`config.mk`:
```
export PLATFORM = ihp-sg13g2
export DESIGN_NAME = vertex_xform_sequencer
export DESIGN_NICKNAME = d
export VERILOG_FILES = /design/src/rtl/vertex_xform_sequencer.sv
export SDC_FILE = /design/constraint.sdc
export NUM_CORES = 2
export LEC_CHECK = 0
export ABC_AREA = 1
export BUFFER_PORTS_ARGS = -buffer_cell sg13g2_buf_2
export CAP_MARGIN = 20
export CORE_MARGIN = 30
export CORE_UTILIZATION = 28
export CTS_CLUSTER_DIAMETER = 50
export CTS_CLUSTER_SIZE = 7
export DETAILED_ROUTE_END_ITERATION = 12
export GPL_TIMING_DRIVEN = 0
export SKIP_LAST_GASP = 1
export SYNTH_ARGS = -nofsm -noshare
export SYNTH_HDL_FRONTEND = slang
export SYNTH_SLANG_ARGS = --single-unit
```
`constraint.sdc`:
```
create_clock -name I_CLOCK -period 5.6 [get_ports I_CLOCK]
set_input_delay 0.56 -clock I_CLOCK [delete_from_list [all_inputs] [get_ports I_CLOCK]]
set_output_delay 0.56 -clock I_CLOCK [all_outputs]
set_load 0.01 [all_outputs]
```
`src/rtl/vertex_xform_sequencer.sv`:
```
// vertex_xform_sequencer
//   Multi-cycle vertex transform engine sitting between decode and the
//   rasterizer/frame stage. Owns the current 4x4 fixed-point transform
//   matrix M, a push/pop stack of {M, colour}, the colour register and the
//   primitive flag. One 16x16 signed MAC is time-shared between the
//   matrix multiply (M = M*T, 64 MAC cycles + 1 copy cycle) and the
//   vertex transform (6 MAC cycles).
//
// Ports
//   I_CLOCK, I_RESET_N          clock, asynchronous active-low reset
//   I_VALID / O_IN_READY        opcode input handshake
//   I_Opcode, I_VRegIn          opcode and operand (x=[31:16], y=[47:32])
//   I_FRAMESTALL                freezes acceptance, FSM and MAC
//   O_VALID / I_OUT_READY       output beat handshake
//   O_Opcode, O_VOut            opcode and transformed vertex of the beat
//   O_ColorOut                  current colour
//   O_STACK_ERR                 sticky push-overflow / pop-underflow flag
//
// Build option
//   VSEQ_SATURATE_EN : when defined, stored results saturate to
//   16'h7FFF / 16'h8000 instead of wrapping.

`ifndef OPCODE_WIDTH
`define OPCODE_WIDTH 8
`endif
`ifndef VREG_WIDTH
`define VREG_WIDTH 64
`endif
`ifndef OP_NOP
`define OP_NOP            8'd0
`define OP_LOADIDENTITY   8'd1
`define OP_BEGINPRIMITIVE 8'd2
`define OP_ENDPRIMITIVE   8'd3
`define OP_SETCOLOR       8'd4
`define OP_PUSHMATRIX     8'd5
`define OP_POPMATRIX      8'd6
`define OP_TRANSLATE      8'd7
`define OP_SCALE          8'd8
`define OP_ROTATE         8'd9
`define OP_SETVERTEX      8'd10
`endif

module vertex_xform_sequencer #(
    parameter int unsigned STACK_DEPTH = 4,
    parameter int unsigned FRAC_BITS   = 8
) (
    input  logic                     I_CLOCK,
    input  logic                     I_RESET_N,
    input  logic                     I_VALID,
    output logic                     O_IN_READY,
    input  logic [`OPCODE_WIDTH-1:0] I_Opcode,
    input  logic [`VREG_WIDTH-1:0]   I_VRegIn,
    input  logic                     I_FRAMESTALL,
    output logic                     O_VALID,
    input  logic                     I_OUT_READY,
    output logic [`OPCODE_WIDTH-1:0] O_Opcode,
    output logic [`VREG_WIDTH-1:0]   O_VOut,
    output logic [`VREG_WIDTH-1:0]   O_ColorOut,
    output logic                     O_STACK_ERR
);

    localparam int unsigned SPW = $clog2(STACK_DEPTH + 1);
    localparam int unsigned IW  = (STACK_DEPTH > 1) ? $clog2(STACK_DEPTH) : 1;
    localparam logic signed [15:0] ONE = 16'(1 << FRAC_BITS);

    typedef enum logic [1:0] {IDLE, MATMUL, XFORM, OUT} state_t;

    state_t state, state_next;

    // Matrices are stored row-major: element (r,c) lives at index {r,c}.
    logic signed [15:0] m       [16];
    logic signed [15:0] t       [16];
    logic signed [15:0] scratch [16];
    logic signed [15:0] stk_m   [2**IW][16];
    logic [`VREG_WIDTH-1:0] stk_c [2**IW];

    logic [SPW-1:0]           sp;
    logic [`VREG_WIDTH-1:0]   colour;
    logic                     prim;
    logic                     err;
    logic [`VREG_WIDTH-1:0]   vin;
    logic [6:0]               cnt;
    logic signed [31:0]       acc;
    logic signed [15:0]       xr;
    logic [`OPCODE_WIDTH-1:0] out_op;
    logic [`VREG_WIDTH-1:0]   out_v;

    logic               in_ready;
    logic               accept;
    logic               push_en;
    logic [IW-1:0]      push_idx;
    logic [IW-1:0]      pop_idx;
    logic [1:0]         mi, mj, mk;
    logic signed [15:0] a_op, b_op;
    logic               mac_clr;
    logic signed [31:0] prod;
    logic signed [31:0] acc_sum;
    logic signed [15:0] q;

    function automatic logic signed [15:0] ident_elem(input int unsigned n);
        return (n % 5 == 0) ? ONE : 16'sd0;
    endfunction

    // Window acc[FRAC_BITS+15:FRAC_BITS]; the arithmetic shift rounds toward -inf.
    function automatic logic signed [15:0] quantize(input logic signed [31:0] a);
        logic signed [31:0] sh;
        sh = a >>> FRAC_BITS;
`ifdef VSEQ_SATURATE_EN
        if (sh > 32'sd32767)  return 16'sh7FFF;
        if (sh < -32'sd32768) return 16'sh8000;
`endif
        return 16'(sh);
    endfunction

    assign in_ready   = I_RESET_N && (state == IDLE) && !O_VALID && !I_FRAMESTALL;
    assign accept     = I_VALID && in_ready;
    assign O_IN_READY = in_ready;
    assign O_VALID    = (state == OUT);
    assign O_Opcode   = out_op;
    assign O_VOut     = out_v;
    assign O_ColorOut = colour;
    assign O_STACK_ERR = err;

    assign push_en  = accept && (I_Opcode == `OP_PUSHMATRIX) && (sp != SPW'(STACK_DEPTH));
    assign push_idx = IW'(sp);
    assign pop_idx  = IW'(sp - 1'b1);

    // MATMUL walks cnt[5:0] as {i,j,k} with k innermost.
    assign mi = cnt[5:4];
    assign mj = cnt[3:2];
    assign mk = cnt[1:0];

    always_ff @(posedge I_CLOCK or negedge I_RESET_N) begin
        if (!I_RESET_N) state <= IDLE;
        else            state <= state_next;
    end

    always_comb begin
        state_next = state;
        case (state)
            IDLE: begin
                if (accept) begin
                    case (I_Opcode)
                        `OP_TRANSLATE, `OP_SCALE, `OP_ROTATE: state_next = MATMUL;
                        `OP_SETVERTEX: state_next = prim ? XFORM : IDLE;
                        default:       state_next = OUT;
                    endcase
                end
            end
            MATMUL: if (!I_FRAMESTALL && cnt == 7'd64) state_next = OUT;
            XFORM:  if (!I_FRAMESTALL && cnt == 7'd5)  state_next = OUT;
            OUT:    if (I_OUT_READY)                   state_next = IDLE;
            default: state_next = IDLE;
        endcase
    end

    // Shared MAC operand selection.
    always_comb begin
        a_op    = 16'sd0;
        b_op    = 16'sd0;
        mac_clr = 1'b0;
        case (state)
            MATMUL: begin
                a_op    = m[{mi, mk}];
                b_op    = t[{mk, mj}];
                mac_clr = (mk == 2'd0);
            end
            XFORM: begin
                case (cnt[2:0])
                    3'd0: begin a_op = m[0]; b_op = $signed(vin[31:16]); mac_clr = 1'b1; end
                    3'd1: begin a_op = m[1]; b_op = $signed(vin[47:32]); end
                    3'd2: begin a_op = m[3]; b_op = ONE; end
                    3'd3: begin a_op = m[4]; b_op = $signed(vin[31:16]); mac_clr = 1'b1; end
                    3'd4: begin a_op = m[5]; b_op = $signed(vin[47:32]); end
                    3'd5: begin a_op = m[7]; b_op = ONE; end
                    default: ;
                endcase
            end
            default: ;
        endcase
    end

    assign prod    = a_op * b_op;
    assign acc_sum = (mac_clr ? 32'sd0 : acc) + prod;
    assign q       = quantize(acc_sum);

    // Stack storage needs no reset: entries are only read below sp.
    always_ff @(posedge I_CLOCK) begin
        if (push_en) begin
            for (int unsigned n = 0; n < 16; n++) stk_m[push_idx][4'(n)] <= m[4'(n)];
            stk_c[push_idx] <= colour;
        end
    end

    always_ff @(posedge I_CLOCK or negedge I_RESET_N) begin
        if (!I_RESET_N) begin
            for (int unsigned n = 0; n < 16; n++) begin
                m[4'(n)]       <= ident_elem(n);
                t[4'(n)]       <= ident_elem(n);
                scratch[4'(n)] <= 16'sd0;
            end
            sp     <= '0;
            colour <= '0;
            prim   <= 1'b0;
            err    <= 1'b0;
            vin    <= '0;
            cnt    <= '0;
            acc    <= '0;
            xr     <= '0;
            out_op <= '0;
            out_v  <= '0;
        end else begin
            case (state)
                IDLE: begin
                    if (accept) begin
                        cnt <= '0;
                        if (!(I_Opcode == `OP_SETVERTEX && !prim)) out_op <= I_Opcode;
                        case (I_Opcode)
                            `OP_LOADIDENTITY: begin
                                for (int unsigned n = 0; n < 16; n++) m[4'(n)] <= ident_elem(n);
                                colour <= '0;
                            end
                            `OP_BEGINPRIMITIVE: prim   <= 1'b1;
                            `OP_ENDPRIMITIVE:   prim   <= 1'b0;
                            `OP_SETCOLOR:       colour <= I_VRegIn;
                            `OP_PUSHMATRIX: begin
                                if (sp == SPW'(STACK_DEPTH)) err <= 1'b1;
                                else                          sp  <= sp + 1'b1;
                            end
                            `OP_POPMATRIX: begin
                                if (sp == '0) begin
                                    err <= 1'b1;
                                end else begin
                                    sp <= sp - 1'b1;
                                    for (int unsigned n = 0; n < 16; n++)
                                        m[4'(n)] <= stk_m[pop_idx][4'(n)];
                                    colour <= stk_c[pop_idx];
                                end
                            end
                            `OP_TRANSLATE: begin
                                for (int unsigned n = 0; n < 16; n++) t[4'(n)] <= ident_elem(n);
                                t[3] <= $signed(I_VRegIn[31:16]);
                                t[7] <= $signed(I_VRegIn[47:32]);
                            end
                            `OP_SCALE: begin
                                for (int unsigned n = 0; n < 16; n++) t[4'(n)] <= ident_elem(n);
                                t[0] <= $signed(I_VRegIn[31:16]);
                                t[5] <= $signed(I_VRegIn[47:32]);
                            end
                            `OP_ROTATE: begin
                                for (int unsigned n = 0; n < 16; n++) t[4'(n)] <= ident_elem(n);
                                t[0] <= $signed(I_VRegIn[31:16]);
                                t[5] <= $signed(I_VRegIn[31:16]);
                                t[1] <= -$signed(I_VRegIn[47:32]);
                                t[4] <= $signed(I_VRegIn[47:32]);
                            end
                            `OP_SETVERTEX: vin <= I_VRegIn;
                            default: ;
                        endcase
                    end
                end
                MATMUL: begin
                    if (!I_FRAMESTALL) begin
                        if (cnt == 7'd64) begin
                            // M is only overwritten here, so an abort leaves it intact.
                            for (int unsigned n = 0; n < 16; n++) m[4'(n)] <= scratch[4'(n)];
                        end else begin
                            acc <= acc_sum;
                            if (mk == 2'd3) scratch[{mi, mj}] <= q;
                            cnt <= cnt + 7'd1;
                        end
                    end
                end
                XFORM: begin
                    if (!I_FRAMESTALL) begin
                        acc <= acc_sum;
                        cnt <= cnt + 7'd1;
                        if (cnt == 7'd2) xr <= q;
                        if (cnt == 7'd5) out_v <= {vin[63:48], q, xr, vin[15:0]};
                    end
                end
                default: ;
            endcase
        end
    end

endmodule

```
## Word level (Yosys, flattened, before mapping)

Memories as Yosys holds them, arrays and structs flattened.
Cells that the tools add are included.

| storage, ports and cells | value |
|---|---|
| input port bits | 77 |
| RAM bits | 1,280 |
| output and inout bits | 139 |
| register bits after elaboration | 1,030 |
| memories | 2 |
| word-level logic and storage cells | 207 |

| cells by class | value |
|---|---|
| reductions and logical operators | 42 |
| add/sub/neg operators | 5 |
| bitwise gates (word level) | 6 |
| multiply operators | 1 |
| equality and inequality tests | 38 |
| $lt $le $gt $ge | 4 |
| muxes and demuxes | 50 |

Memory list:

| name | words | width | rd ports | clocked after memory_dff | write ports | line | source |
|---|---|---|---|---|---|---|---|
| stk_m | 4 | 256 | 1 | 0 | 1 | 74 | `logic signed [15:0] stk_m [2**IW][16];` |
| stk_c | 4 | 64 | 1 | 0 | 1 | 75 | `` logic [`VREG_WIDTH-1:0] stk_c [2**IW]; `` |

Operators by type and width:

| kind | count |
|---|---|
| 256-bit two-way mux | 4 |
| 256-bit case mux with 2 select lines | 2 |
| 256-bit case mux with 3 select lines | 1 |
| 256-bit bitwise mux | 1 |
| 64-bit case mux with 3 select lines | 1 |
| 16-bit binary-select mux with 4-bit select | 2 |
| 32-bit two-way mux | 4 |
| 16-bit case mux with 6 select lines | 1 |
| 16-bit two-way mux | 5 |
| 16-bit demux with 4-bit select | 1 |
| 64-bit two-way mux | 1 |
| 16-bit case mux with 2 select lines | 2 |
| 32-bit case mux with 2 select lines | 1 |
| 16-bit case mux with 3 select lines | 1 |
| 32-bit adder | 1 |
| 8-bit by 3-bit equality test with 1-bit output, second input constant | 4 |
| 16-bit by 16-bit multiplier with 32-bit output | 1 |
| 7-bit two-way mux | 4 |
| 8-bit by 4-bit equality test with 1-bit output, second input constant | 3 |
| 7-bit case mux with 3 select lines | 1 |
| 2-bit inequality test, second input constant | 10 |
| 3-bit AND reduction | 6 |
| 8-bit by 2-bit equality test with 1-bit output, second input constant | 2 |
| 16-bit negation | 1 |
| other kinds (37) | 86 |

## Logic depth before layout (Yosys ltp)

| logic depth | value |
|---|---|
| depth after elaboration | 10 |
| gate-level depth with buffers | 60 |
| gate-level depth less buffers | 52 |

## Worst setup path after synthesis

No wires, ideal clock.

| timing | value |
|---|---|
| path kind | register -> register |
| start | register cnt[0] |
| end | register out_v[47], in the netlist O_VOut[47] |
| clock period less this slack | 3.914 ns |
| required time | 5.481 ns |
| buffers on the path | 12 |
| arrival | 3.796 ns |
| slack | 1.686 ns |
| stages on the path, launching flop included | 46 |
| setup time | 0.119 ns |
| cells stage by stage | dfrbpq_1 -> buf_16 -> nand2_2 -> buf_16 -> inv_8 -> buf_16 -> buf_16 -> buf_16 -> buf_16 -> buf_8 -> buf_8 -> a221oi_1 -> nor2_1 -> nor4_1 -> o21ai_1 -> buf_8 -> nand2_2 -> nor2_1 -> [10 not listed] -> nand2b_2 -> nor2b_1 -> xnor2_1 -> inv_2 -> nor2_2 -> nand2b_2 -> nor2_1 -> nand2_2 -> nand2_2 -> nand2_2 -> nand2_2 -> nand2_2 -> nand2_2 -> nand3_1 -> buf_8 -> buf_16 -> nand3_1 -> nand2_2 |

| between the ends | value |
|---|---|
| word-level cells in the longest chain between the ends | 7 |

Ends and longest elaborated chain:

| item | line | source |
|---|---|---|
| start, declared | 82 | `logic [6:0] cnt;` |
| start signal, assigned | 270 | `cnt <= cnt + 7'd1;` |
| start signal, assigned | 277 | `cnt <= cnt + 7'd1;` |
| 4-bit inverter with 5-bit output, on equally long branches | 164, 165 |  |
| 16-bit binary-select mux with 4-bit select, on equally long branches | 164, 165 |  |
| 16-bit two-way mux, on equally long branches (2 in series) | 164, 165 |  |
| 16-bit case mux with 2 select lines | 162 | `case (state)` |
| 16-bit by 16-bit multiplier with 32-bit output | 183 | `assign prod = a_op * b_op;` |
| 32-bit adder | 184 | `assign acc_sum = (mac_clr ? 32'sd0 : acc) + prod;` |
| end signal, assigned | 279 | `if (cnt == 7'd5) out_v <= {vin[63:48], q, xr, vin[15:0]};` |
| end, declared | 86 | `` logic [`VREG_WIDTH-1:0] out_v; `` |

Parallel ways exist; a longest one is shown, timed or not. The select of a mux whose other input is x is not followed.
A chain may end at the register's enable or synchronous reset.

## Worst setup path in the final report

Ends and elaborated chain as after synthesis.

==> results.yml <==
power:
  p_seq_share_pct: 39.2
  swShare_pct: 30.5
  pwr-share-clk_pct: 30.5
  comb_power_share_pct: 30.3
  power_w: 0.0602
  power.density_nw_per_um2: 255
  p_switching_w: 0.0183
  p_leak_nw: 29300
  intPower_w: 0.0418
  vdd_ir_drop_max_v: 0.0334
setup_path:
  r2r_cells: 46
  reg2reg_to: "O_VOut[47]$_DFFE_PN0P_"
  crit_fanout: 8
  timing.rr.start: "cnt[0]$_DFFE_PN0P_"
  cp-end-kind: "register"
  cp_slowest_stage_delay_ns: 0.40
  cp.required_ns: 5.93
  ff2ff_setup_slack_ns: -0.09
  worstSetupPathType: "register to register"
  cpMostUsedCell: "nand2_2"
  worstSetupStartpointType: "register"
  arrival_ns: 6.02
  crit_slowest_cell: "nand3_1"
finish:
  nFillCells: 42900
  syn2layout_area_growth_pct: 23.5
  finalNonFillerCells: 15000
  final_net_count: 14900
  final_area_um2: 236000
  drive_above_1_share_pct: 10.1
timing:
  relSlewSlack_pct: 69.6
  drv_slew: 0
  hold_viol: 0
  finalSetupViolations: 5
  fin_skew_ns: 0.0336
  tns_ns: -0.135
  max_freq_ghz: 0.176
  rsz0062_at_grt: "yes"
  setup_slack_ns: -0.0944
  period_needed_ns: 5.69
  worstMarginPinSlew_ns: 0.762
  drv_fanout: 2
  period_share_pct: 102
synth:
  ys_ff_latch: 2141
  synth_area_um2: 192000
  synth_warnings: 1
  synthDistinctLibCells: 40
  synthCells: 11800
  synthFlopType: "dfrbpq_1"
  syn_avg_cell_area_um2: 16.2
  ys_seq_area_share_pct: 54.8
min_path:
  min_to: "vin[57]$_DFFE_PN0P_"
  worstHoldPathCells: 3
  hold_path.class: "input pin to register"
  min_from: "I_VRegIn[57]"
detailed_routing:
  dr.first_iter.drc_count: 8757
  routed_via_density: 6.63
  wirelength_um: 611000
  dr_total_vias: 99700
  drc: 0
  ant_nets: 0
  detail_route.wl_per_cell_um: 40.6
  first_pass_iters: 7
clocking:
  clk_pin_slew_ns: 0.02
  numCtsBuffers: 438
  root_buffer: "buf_16"
  cts_sinks: 2141
  clk_path_buf_depth: 4
  clock_latency_ns: 0.49
  cts_max_level: 6
  cts_tree: "built"
floorplanning:
  coreArea_um2: 681000
  top_level_ports: 216
  fp.dieH_um: 887
  rows: 218
  taps: 0
  dieArea_um2: 787000
  die_w_um: 887
  start_util_pct: 28.1
grt:
  grt_max_degree: 17
  grt_usage_pct: 9.52
  antenna_found_initial: 11
  grt_pass1_wl_um: 838000
  grt_pass1_vias: 95700
  grt_overflow: 0
run_status:
  outcome: "finished, violations left"
  violations: "max-fanout violations, negative setup slack"
place:
  place_congestion: 0.535
  post-place-ws_ns: -3.10
  dpl_cell_area_um2: 209000
  hpwlAfterDp_um: 477000
  dpl.cell_count: 14200
  io_buffer_count: 198
job:
  maxCapViolations: 0
## power groups by stage
stage / Combinational, W / Clock (W) / Sequential, W
after global routing: 0.0193 / 0.0188 / 0.0237
final: 0.0182 / 0.0184 / 0.0236
after global placement: 0.0131 / 0 / 0.0241
after floorplan: 0.00737 / 0 / 0.0233
after CTS: 0.0170 / 0.0182 / 0.0236
after detailed placement: 0.0151 / 0 / 0.0237
## flip-flops by register name, indices dropped and copies added (netlist names), 24 cells and up
name / count
O_VOut: 64
t: 95
stk_m: 1024
acc: 24
vin: 64
O_ColorOut: 64
m: 256
scratch: 256
stk_c: 256
## metrics by stage
step | hold slack [ns] | util, %
floorplan | 0.266 | -
global placement | 0.276 | 29.7
detailed placement | 0.281 | 30.7
CTS | 0.0666 | 34.4
global route | 0.0516 | 34.7
finish | 0.285 | 34.7
## worst max path at each step
stage / endpoint / cells past startpoint / slack (ns) / start
floorplan: O_VOut[47]$_DFFE_PN0P_ / 45 / 1.69 / cnt[0]$_DFFE_PN0P_
global placement: stk_m[0][240]$_DFFE_PP_ / 12 / -8.42 / I_RESET_N
detailed placement: scratch[168]$_DFFE_PN0P_ / 43 / -3.10 / cnt[1]$_DFFE_PN0P_
CTS: O_VOut[47]$_DFFE_PN0P_ / 48 / -0.004 / cnt[1]$_DFFE_PN0P_
global route: O_VOut[47]$_DFFE_PN0P_ / 54 / -0.33 / cnt[0]$_DFFE_PN0P_
finish: O_VOut[47]$_DFFE_PN0P_ / 46 / -0.09 / cnt[0]$_DFFE_PN0P_
## cell type report
class                           instances  area [um^2]  share of cell area [%]
Antenna cell                            5         27.2                  0.0115
Multi-Input combinational cell       7977        72400                    30.6
Timing Repair Buffer                 1342        12300                    5.20
Sequential cell                      2141       105000                    44.4
Inverter                              661         3860                    1.63
Clock buffer                          497        22000                    9.29
Buffer                               1005        10800                    4.57
Tie cell                             1280         9290                    3.93
Clock inverter                        135          878                   0.371
## Yosys cell counts (all sizes together) (43+ instances only)
master  number  share of area [%]
mux2        43               0.41
nor2       911                3.5
o21ai     1618                7.7
a21o        74               0.49
dfrbpq    2141                 55
a22oi     1058                6.0
and2        47               0.22
inv        661                2.0
nand2b      74               0.37
nand2     2544                 10
nor2b      113               0.55
a21oi      733                3.5
buf       1012                5.6
nand3      255                1.2
xor2       171                1.3
xnor2      264                2.0
## critical path: cells and delay by family (launching register included)
family | cells | cell delay, ns
buffers and inverters | 16 | 1.37
xor gates and xnor gates | 11 | 1.85
and+or+nand+nor | 17 | 1.74
DFF | 1 | 0.19
AOI/OAI and AO/OA | 2 | 0.35
## kinds of logic after synthesis
| kind of cell | synth area share (%) |
|---|---|
| flip-flops | 54.8 |
| XOR/XNOR | 3.30 |
| AO/OA/AOI/OAI | 17.7 |
| other | 0.00379 |
| buffers and inverters | 7.57 |
| multiplexers | 0.407 |
| AND/OR/NAND/NOR | 16.2 |
## routing by layer
metal / vias up / track usage, % / wire, um
Metal3: 5301 / 16.2 / 284000
Metal1: 46400 / - / -
Metal4: 408 / 1.78 / 62900
Metal2: 47600 / 20.2 / 257000
Metal5: - / 0.331 / 7440
## layout by cell type (no fill, tap or decap), drive strengths merged
cell type	netlist	layout
xor2	171	171
nand3b	1	1
and3	2	2
nand3	255	255
a21oi	733	733
and2	47	47
buf	1012	2843
inv	661	796
mux2	43	43
dlygate4sd2	1	1
a22oi	1058	1058
nand4	11	11
or2	6	6
nor3	42	42
dfrbpq	2141	2141
nor4	5	5
nor2	911	911
a21o	74	74
nand2b	74	74
antennanp	0	5
nor2b	113	113
tiehi	1	1280
a221oi	5	5
o21ai	1618	1618
xnor2	264	264
nand2	2544	2544
## repair_timing
action / 4_1_cts / 5_1_grt
setup buffers: 131 / 118
hold endpoints to repair: 0 / 0
hold buffers: 0 / 0
resized for setup: 288 / 132
setup endpoints to repair: 304 / 154
pin swaps: 108 / 134
No activity file was read; power rests on OpenSTA's default activity.
